**src/rtl/fetch_pkg.sv**
```systemverilog
`default_nettype none
// ============================================================================
// Module      : fetch_pkg
// Description : Shared types and constants for the second fetch stage.
//               fe1_entry_t is one instruction-buffer slot: the PC of the
//               request, the returned instruction word and its fault flag.
// Revision    : 1.0 - initial release
// ============================================================================
package fetch_pkg;

    typedef struct packed {
        logic [31:2] pc;
        logic [31:0] insn;
        logic        fault;
    } fe1_entry_t;

    // A faulting fetch carries no usable instruction bits.
    localparam logic [31:0] FE1_FAULT_INSN = 32'h0;

endpackage : fetch_pkg
`default_nettype wire

```
**src/rtl/fetch_ibuf.sv**
```systemverilog
`default_nettype none
// ============================================================================
// Module      : fetch_ibuf
// Description : DEPTH-entry in-order instruction FIFO with synchronous flush.
//               Pointers wrap at DEPTH-1, so DEPTH need not be a power of two.
// Ports       : clk, rst_n      - clock, asynchronous active-low reset
//               push/push_entry - write one entry at the tail
//               pop             - retire the head (ignored when empty)
//               flush           - empty the buffer next cycle (wins over all)
//               count           - current occupancy
//               head            - entry at the read pointer
// Revision    : 1.0 - initial release
// ============================================================================
module fetch_ibuf
    import fetch_pkg::*;
#(
    parameter  int DEPTH = 2,
    localparam int CW    = $clog2(DEPTH + 1),
    localparam int PW    = $clog2(DEPTH)
) (
    input  logic          clk,
    input  logic          rst_n,
    input  logic          push,
    input  fe1_entry_t    push_entry,
    input  logic          pop,
    input  logic          flush,
    output logic [CW-1:0] count,
    output fe1_entry_t    head
);

    fe1_entry_t    mem_q [DEPTH];
    fe1_entry_t    mem_d [DEPTH];
    logic [PW-1:0] wr_ptr_q, wr_ptr_d;
    logic [PW-1:0] rd_ptr_q, rd_ptr_d;
    logic [CW-1:0] count_q,  count_d;
    logic          do_pop;

    function automatic logic [PW-1:0] ptr_inc(input logic [PW-1:0] p);
        return (p == PW'(DEPTH - 1)) ? '0 : p + PW'(1);
    endfunction

    always_comb begin
        do_pop   = pop && (count_q != '0);
        mem_d    = mem_q;
        wr_ptr_d = wr_ptr_q;
        rd_ptr_d = rd_ptr_q;
        count_d  = count_q;
        if (flush) begin
            wr_ptr_d = '0;
            rd_ptr_d = '0;
            count_d  = '0;
        end else begin
            if (push) begin
                mem_d[wr_ptr_q] = push_entry;
                wr_ptr_d        = ptr_inc(wr_ptr_q);
            end
            if (do_pop) begin
                rd_ptr_d = ptr_inc(rd_ptr_q);
            end
            case ({push, do_pop})
                2'b10:   count_d = count_q + CW'(1);
                2'b01:   count_d = count_q - CW'(1);
                default: count_d = count_q;
            endcase
        end
    end

    always_ff @(posedge clk or negedge rst_n) begin
        if (!rst_n) begin
            for (int i = 0; i < DEPTH; i++) begin
                mem_q[i] <= '0;
            end
            wr_ptr_q <= '0;
            rd_ptr_q <= '0;
            count_q  <= '0;
        end else begin
            mem_q    <= mem_d;
            wr_ptr_q <= wr_ptr_d;
            rd_ptr_q <= rd_ptr_d;
            count_q  <= count_d;
        end
    end

    assign count = count_q;
    assign head  = mem_q[rd_ptr_q];

endmodule : fetch_ibuf
`default_nettype wire

```
**src/rtl/stage_fetch1.sv**
```systemverilog
`default_nettype none
// ============================================================================
// Module      : stage_fetch1
// Description : Second fetch stage. Tracks the single outstanding icache
//               request, buffers responses in order and presents the head
//               to decode. Redirects flush the buffer and drop in-flight data.
// Ports       : clk_core, reset_n          - clock, async active-low reset
//               fe0_valid, fe0_read_addr   - request issued by fetch0
//               fe1_stall                  - fetch0 must hold off
//               icache_ready/data/fault    - response to latest request
//               de_stall                   - decode backpressure
//               de_setpc, csr_kill_setpc   - redirect (flush)
//               fe1_valid/insn/pc/fault    - buffer head to decode
// Revision    : 1.0 - initial release
// ============================================================================
module stage_fetch1
    import fetch_pkg::*;
#(
    parameter int DEPTH = 2
) (
    input  logic        clk_core,
    input  logic        reset_n,
    input  logic        fe0_valid,
    input  logic [31:2] fe0_read_addr,
    output logic        fe1_stall,
    input  logic        icache_ready,
    input  logic [31:0] icache_data,
    input  logic        icache_fault,
    input  logic        de_stall,
    input  logic        de_setpc,
    input  logic        csr_kill_setpc,
    output logic        fe1_valid,
    output logic [31:0] fe1_insn,
    output logic [31:2] fe1_pc,
    output logic        fe1_fault
);

    localparam int CW = $clog2(DEPTH + 1);

    logic          pend_q,    pend_d;
    logic [31:2]   pend_pc_q, pend_pc_d;
    fe1_entry_t    hold_q,    hold_d;

    logic          flush;
    logic          push;
    logic          pop;
    fe1_entry_t    push_entry;
    fe1_entry_t    head;
    logic [CW-1:0] count;
    logic [CW:0]   occ;

    assign flush     = de_setpc | csr_kill_setpc;
    assign fe1_valid = (count != '0);
    assign pop       = fe1_valid & ~de_stall;
    // A ready in the same cycle as a new request still answers the older
    // request, so it is pushed unless a redirect is discarding it.
    assign push      = pend_q & icache_ready & ~flush;

    always_comb begin
        push_entry.pc    = pend_pc_q;
        push_entry.insn  = icache_fault ? FE1_FAULT_INSN : icache_data;
        push_entry.fault = icache_fault;
    end

    // Occupancy after this cycle's pop, counting the outstanding request as
    // a reserved slot so a later push can never find the buffer full.
    always_comb begin
        occ       = {1'b0, count} + {{CW{1'b0}}, pend_q} - {{CW{1'b0}}, pop};
        fe1_stall = (pend_q & ~icache_ready) | (occ >= (CW+1)'(DEPTH));
    end

    always_comb begin
        pend_d    = pend_q;
        pend_pc_d = pend_pc_q;
        if (fe0_valid) begin
            pend_d    = 1'b1;
            pend_pc_d = fe0_read_addr;
        end else if (flush) begin
            pend_d    = 1'b0;
        end else if (pend_q && icache_ready) begin
            pend_d    = 1'b0;
        end
    end

    // Outputs follow the head while valid and freeze on the last presented
    // entry once the buffer drains.
    always_comb begin
        hold_d = fe1_valid ? head : hold_q;
    end

    always_ff @(posedge clk_core or negedge reset_n) begin
        if (!reset_n) begin
            pend_q    <= 1'b0;
            pend_pc_q <= '0;
            hold_q    <= '0;
        end else begin
            pend_q    <= pend_d;
            pend_pc_q <= pend_pc_d;
            hold_q    <= hold_d;
        end
    end

    assign fe1_insn  = hold_d.insn;
    assign fe1_pc    = hold_d.pc;
    assign fe1_fault = hold_d.fault;

    fetch_ibuf #(
        .DEPTH (DEPTH)
    ) u_ibuf (
        .clk        (clk_core),
        .rst_n      (reset_n),
        .push       (push),
        .push_entry (push_entry),
        .pop        (pop),
        .flush      (flush),
        .count      (count),
        .head       (head)
    );

endmodule : stage_fetch1
`default_nettype wire
```
**config.mk**
```make
export PLATFORM = asap7
export DESIGN_NAME = stage_fetch1
export DESIGN_NICKNAME = d
export VERILOG_FILES = /design/src/rtl/fetch_pkg.sv /design/src/rtl/fetch_ibuf.sv /design/src/rtl/stage_fetch1.sv
export SDC_FILE = /design/constraint.sdc
export NUM_CORES = 1
export LEC_CHECK = 0
export BUFFER_PORTS_ARGS = -buffer_cell BUFx2_ASAP7_75t_R
export CAP_MARGIN = 15
export CORE_MARGIN = 1.5
export CORE_UTILIZATION = 55
export CORNER = BC
export DETAILED_ROUTE_END_ITERATION = 10
export PLACE_DENSITY = 0.77
export SYNTH_ARGS = -nofsm -noshare
export SYNTH_HDL_FRONTEND = slang
export SYNTH_HIERARCHICAL = 1
export SYNTH_MINIMUM_KEEP_SIZE = 0
export SYNTH_SLANG_ARGS = --single-unit
```
**constraint.sdc**
```tcl
# times in ps, capacitances in fF
create_clock -name clk_core -period 681 [get_ports clk_core]
set_clock_uncertainty 15 [all_clocks]
set_input_delay 204.3 -clock clk_core [delete_from_list [all_inputs] [get_ports clk_core]]
set_output_delay 204.3 -clock clk_core [all_outputs]
set_load 10 [all_outputs]
```
==> impl_metrics.env, run 1 <==
export IMPL_status="complete, no violations"
export IMPL_drt_vias_per_instance=6.33
export IMPL_hp_start="u_ibuf/mem_q[11]"
export IMPL_num_vias=9406
export IMPL_finalHoldViolCount=0
export IMPL_die_h_um=19.7
export IMPL_ctsHtreeMaxLevel=1
export IMPL_worst_r2r_endpoint="u_ibuf/mem_q[41]"
export IMPL_p_per_area_nw_per_um2=9040
export IMPL_cp_end_kind="output port"
export IMPL_wl_per_cell_um=1.79
export IMPL_grt_pass1_wl_mm=4.32
export IMPL_hold_depth=2
export IMPL_yosys_warnings=33
export IMPL_path_class="flop to output port"
export IMPL_dr_pass1_iters=4
export IMPL_synthTopCellsByArea="DFFASRHQNx1, NOR2x1, OA21x2"
export IMPL_synth_cell_type_count=26
export IMPL_r2r_start="pend_q"
export IMPL_rsz0062_at_grt="false"
export IMPL_multiInputGateArea_um2=56.9
export IMPL_fin_crit_ps=566
export IMPL_wl_m2_mm=1.05
export IMPL_setup_tns_ps=0
export IMPL_synth_cell_area_um2=153
export IMPL_cts_sinks=224
export IMPL_post_cts_setup_buffers=0
export IMPL_crit_cells=5
export IMPL_critPathTopFamily="simple AND/OR/NAND/NOR gates"
export IMPL_fin_crit_sh=0.831
export IMPL_post_synth_top_area_cell="DFFASRHQNx1"
export IMPL_ios=135
export IMPL_wl_m3_mm=1.27
export IMPL_rows=61
export IMPL_fmax_mhz=1770
export IMPL_netlist_area_leader_share=0.554
export IMPL_finalSetupViolCount=0
export IMPL_antenna_cells=0
export IMPL_area_growth_pct=16.3
export IMPL_drc=0
export IMPL_hold_path_class="flop to flop"
export IMPL_cp_required_ps=462
export IMPL_place_gp_congestion=0.528
export IMPL_clk_pin_slew_ps=12
export IMPL_hpwlAfterDp_mm=1.71
export IMPL_cts_tree="built"
export IMPL_fp_dieW_um=19.7
export IMPL_fillers=1438
export IMPL_cap_violations=0
export IMPL_ctsRootBufferMaster="BUFx4"
export IMPL_maxSlewHeadroom=0.212
export IMPL_postRouteAntennaNets=0
export IMPL_cts_resized=0
export IMPL_final_cell_mix="DFFASRHQNx1, TIEHIx1, NOR2x1"
export IMPL_port_buffers=134
export IMPL_grt_max_degree=129
export IMPL_overflow=0
export IMPL_ir_worst_vdd_mv=4.86
export IMPL_route_m4_wl_um=229
export IMPL_cts_buffers=26
export IMPL_arrival_ps=346
export IMPL_synthCells=1019
export IMPL_core_um2=274
export IMPL_hold_ws_ps=33.4
export IMPL_synthArstFlopShare=1.00
export IMPL_drt_iter0_markers=268
export IMPL_worstMarginPinSlew_ps=252
export IMPL_cts_buffer_depth=3
export IMPL_start_util=0.560
export IMPL_synth_flop_cell="DFFASRHQNx1"
export IMPL_nets=1417
export IMPL_cp_slowest_cell="DFFASRHQNx1"
export IMPL_wirelength_mm=2.66
export IMPL_start_kind="flop"
export IMPL_avgSynthCellArea_um2=0.150
export IMPL_ys_ff_latch=224
export IMPL_slowest_delay_ps=57
export IMPL_seq_area_frac_synth=0.554
export IMPL_seqCellArea_um2=84.9
export IMPL_grt_util_all_layers=0.0820
export IMPL_drive_above_1_share=0.272
export IMPL_cts_hold_buf=0
export IMPL_die_area_um2=388
export IMPL_grt_pass1_vias=8848
export IMPL_rr_worst_depth=6
export IMPL_worstPathCellList="INVx1 > OR2x6 > NOR2x1 > AO21x2 > BUFx2"
export IMPL_path_max_fanout=128
export IMPL_cp_num_buf_inv=2
export IMPL_rrSetupSlack_ps=378
export IMPL_drv_slew=0
export IMPL_clk_latency_ps=72
export IMPL_leakagePower_nw=86.8
export IMPL_hold_path_end="u_ibuf/mem_q[11]"
[flip-flops by register name, indices dropped and copies added, names as in the netlist]
register         flops
u_ibuf/wr_ptr_q      1
pend_q               1
hold_q              63
u_ibuf/rd_ptr_q      1
u_ibuf/mem_q       126
u_ibuf/count         2
pend_pc_q           30
[report_power, final]
group	total, mW	leakage, nW	internal (mW)	switching, mW
clock network	0.457	6.58	0.283	0.174
registers	0.632	27.0	0.568	0.0638
logic	0.524	53.2	0.211	0.313
[logic make-up (layout without fill, tap and decap cells)]
kind of cell / count (synthesis) / count (layout) / synth area share
buffers and inverters: 171 / 295 / 0.0755
AND/OR/NAND/NOR: 331 / 331 / 0.190
other: 2 / 224 / 0.000571
flip-flops: 224 / 224 / 0.554
AO/OA/AOI/OAI: 289 / 289 / 0.178
XOR/XNOR: 2 / 2 / 0.00209
[synth_stat cells, types with 2 or more instances]
| cell type | instances |
|---|---|
| DFFASRHQNx1 | 224 |
| NOR2x1 | 156 |
| AO21x1 | 149 |
| NAND2x1 | 130 |
| OA21x2 | 128 |
| INVx1 | 103 |
| AND2x2 | 36 |
| BUFx2 | 28 |
| BUFx6f | 18 |
| BUFx3 | 12 |
| AO21x2 | 9 |
| BUFx4f | 6 |
| AND3x1 | 3 |
| BUFx12f | 2 |
| OAI21x1 | 2 |
| OR3x1 | 2 |
| TIEHIx1 | 2 |
[through the flow]
stage                     instances  power [mW]  setup WS [ps]  area [um2]  utilization
after floorplan                1241        1.07            200         163            -
after global placement         1441        1.16            181         171        0.623
after detailed placement       1441        1.17            181         171        0.623
after CTS                      1487        1.62            134         178        0.651
after global routing           1487        1.66            108         178        0.651
final                          1487        1.61            115         178        0.651
[metal layers]
layer | global-route usage | share of wire
M3 | 0.161 | 0.48
M6 | 0 | 0
M2 | 0.199 | 0.39
M7 | 0 | 0
M5 | 0.0219 | 0.044
M4 | 0.0232 | 0.086
[how the worst max path moves through the flow]
| stage | slack (ps) | end | from |
|---|---|---|---|
| floorplan | 200 | fe1_stall | de_stall |
| global placement | 181 | fe1_stall | de_stall |
| detailed placement | 181 | fe1_stall | de_stall |
| CTS | 134 | fe1_pc[6] | u_ibuf/count[0] |
| global route | 108 | fe1_pc[6] | u_ibuf/count[0] |
| finish | 115 | fe1_pc[6] | u_ibuf/count[0] |
[final cells by class]
type,instances,area share
tie cells,224,0.0549
repair buffers,144,0.0612
multi-input cells,622,0.319
flip-flops and latches,224,0.476
well taps,122,0.0200
clock inverters,1,0.000572
inverters,105,0.0260
clock buffers,45,0.0419
[worst reg2reg max path, delay by kind of cell (launching register included)]
| kind | cells | stage delay [ps] |
|---|---|---|
| AO/OA/AOI/OAI | 1 | 20 |
| buffers and inverters | 1 | 8 |
| flip-flops | 1 | 45 |
| AND/OR/NAND/NOR | 4 | 199 |
Note: power is estimated with default switching activity, not from simulation.
==> run 2: changes to the inputs <==
==> constraint.sdc (replaced) <==
# times in ps, capacitances in fF
create_clock -name clk_core -period 539 [get_ports clk_core]
set_clock_uncertainty 15 [all_clocks]
set_input_delay 161.7 -clock clk_core [delete_from_list [all_inputs] [get_ports clk_core]]
set_output_delay 161.7 -clock clk_core [all_outputs]
set_load 10 [all_outputs]
==> impl_metrics.env, run 2 (synthesized netlist as in run 1, its figures left out) <==
export IMPL_dr_pass1_iters=4
export IMPL_overflow=0
export IMPL_num_vias=9567
export IMPL_grt_pass1_vias=8696
export IMPL_final_cell_area_um2=178
export IMPL_p_per_area_nw_per_um2=11100
export IMPL_status="complete, no violations"
export IMPL_leakagePower_nw=86.4
export IMPL_arrival_ps=311
export IMPL_fillers=1443
export IMPL_cts_buffers=26
export IMPL_fp_dieW_um=19.7
export IMPL_largestRegisters="u_ibuf/mem_q (126), hold_q (63), pend_pc_q (30)"
export IMPL_wl_per_cell_um=1.77
export IMPL_rows=61
export IMPL_worstPathCellList="INVx1 > OR2x6 > NOR2x1 > AO21x2 > BUFx2"
export IMPL_critPathTopFamily="simple AND/OR/NAND/NOR gates"
export IMPL_clk_pin_slew_ps=12
export IMPL_seqCellArea_um2=84.9
export IMPL_worstMarginPinSlew_ps=194
export IMPL_area_growth_pct=16.0
export IMPL_pwr_share_clk=0.257
export IMPL_pwr_share_comb=0.337
export IMPL_wirelength_mm=2.64
export IMPL_fmax_mhz=2050
export IMPL_clk_latency_ps=71
export IMPL_drv_slew=0
export IMPL_cp_end_kind="output port"
export IMPL_p_sw_uw=691
export IMPL_path_max_fanout=74
export IMPL_ctsRootBufferMaster="BUFx4"
export IMPL_cp_num_buf_inv=2
export IMPL_grt_util_all_layers=0.0815
export IMPL_fin_cells=1493
export IMPL_drive_above_1_share=0.275
export IMPL_hpwlAfterDp_mm=1.75
export IMPL_seq_power_share=0.406
export IMPL_finalHoldViolCount=0
export IMPL_cp_slowest_cell="DFFASRHQNx1"
export IMPL_fin_ws_ps=51.1
export IMPL_post_cts_setup_buffers=0
export IMPL_place_inst=1448
export IMPL_cts_sinks=224
export IMPL_grt_pass1_wl_mm=4.30
export IMPL_cts_hold_buf=0
export IMPL_die_h_um=19.7
export IMPL_hold_ws_ps=32.6
export IMPL_nets=1424
export IMPL_post_place_ws_ps=121
export IMPL_post_route_util=0.650
export IMPL_rsz0062_at_grt="false"
export IMPL_placed_cell_area_um2=171
export IMPL_ctsHtreeMaxLevel=1
export IMPL_cts_tree="built"
export IMPL_start_kind="flop"
export IMPL_core_um2=274
export IMPL_antenna_cells=0
export IMPL_largest_reg_flops=126
export IMPL_setup_tns_ps=0
export IMPL_ir_worst_vdd_mv=6.02
export IMPL_port_buffers=134
export IMPL_switching_share=0.351
export IMPL_cts_resized=0
export IMPL_maxSlewHeadroom=0.394
export IMPL_grt_max_degree=90
export IMPL_power_internal_mw=1.28
export IMPL_cap_violations=0
export IMPL_path_class="flop to output port"
export IMPL_final_cell_mix="DFFASRHQNx1, TIEHIx1, NOR2x1"
export IMPL_cts_buffer_depth=3
export IMPL_start_util=0.560
export IMPL_postRouteAntennaNets=0
export IMPL_slowest_delay_ps=57
export IMPL_finalSetupViolCount=0
export IMPL_fin_crit_ps=488
export IMPL_place_gp_congestion=0.528
export IMPL_die_area_um2=388
export IMPL_regMostFlops="u_ibuf/mem_q"
export IMPL_multiInputGateArea_um2=56.9
export IMPL_ios=135
export IMPL_fin_crit_sh=0.905
export IMPL_drc=0
export IMPL_drt_iter0_markers=254
export IMPL_hold_path_class="flop to flop"
export IMPL_p_total_mw=1.97
export IMPL_cp_required_ps=362
export IMPL_drt_vias_per_instance=6.41
[run 2: path summary, 6_finish.rpt]
path	cells past startpoint	start	end	slack (ps)
setup reg to reg	7	pend_q	u_ibuf/mem_q[34]	263
setup / recovery	5	u_ibuf/count[0]	fe1_pc[6]	51
hold / removal	2	pend_pc_q[2]	u_ibuf/mem_q[33]	33
hold reg to reg	2	pend_pc_q[2]	u_ibuf/mem_q[33]	33
min in group asynchronous	1	reset_n	hold_q[38]	92
max in group asynchronous	2	reset_n	u_ibuf/mem_q[60]	306
[run 2: per-layer routing]
metal  global-route usage  up-vias  routed length [um]  part of all wire
M7                      0        -                   0                 0
M6                      0        0                   0                 0
M5                 0.0239        0                 127             0.048
M4                 0.0191      105                 224             0.085
M3                  0.154      522                1220              0.46
M2                  0.207     5295                1070              0.40
M1                      -     3645                   -                 -
[run 2: cell type report]
| cell class | instances | area share |
|---|---|---|
| Inverter | 105 | 0.0261 |
| Timing Repair Buffer | 151 | 0.0654 |
| Clock inverter | 1 | 0.000574 |
| Tie cell | 224 | 0.0551 |
| Sequential cell | 224 | 0.477 |
| Multi-Input combinational cell | 622 | 0.320 |
| Clock buffer | 44 | 0.0357 |
| Tap cell | 122 | 0.0200 |
[run 2: worst min-delay path: cells and delay by family (launching register included)]
family          cells  cell delay (ps)
flops               1               38
compound gates      1               17
buf+inv             1                9
[run 2: power by group through the flow]
stage | Clock, mW | Combinational, mW | Sequential, mW
2_1_floorplan | 0 | 0.545 | 0.803
3_3_place_gp | 0 | 0.659 | 0.809
3_5_place_dp | 0 | 0.662 | 0.810
4_1_cts | 0.512 | 0.665 | 0.799
5_1_grt | 0.531 | 0.687 | 0.805
6_report | 0.506 | 0.662 | 0.799
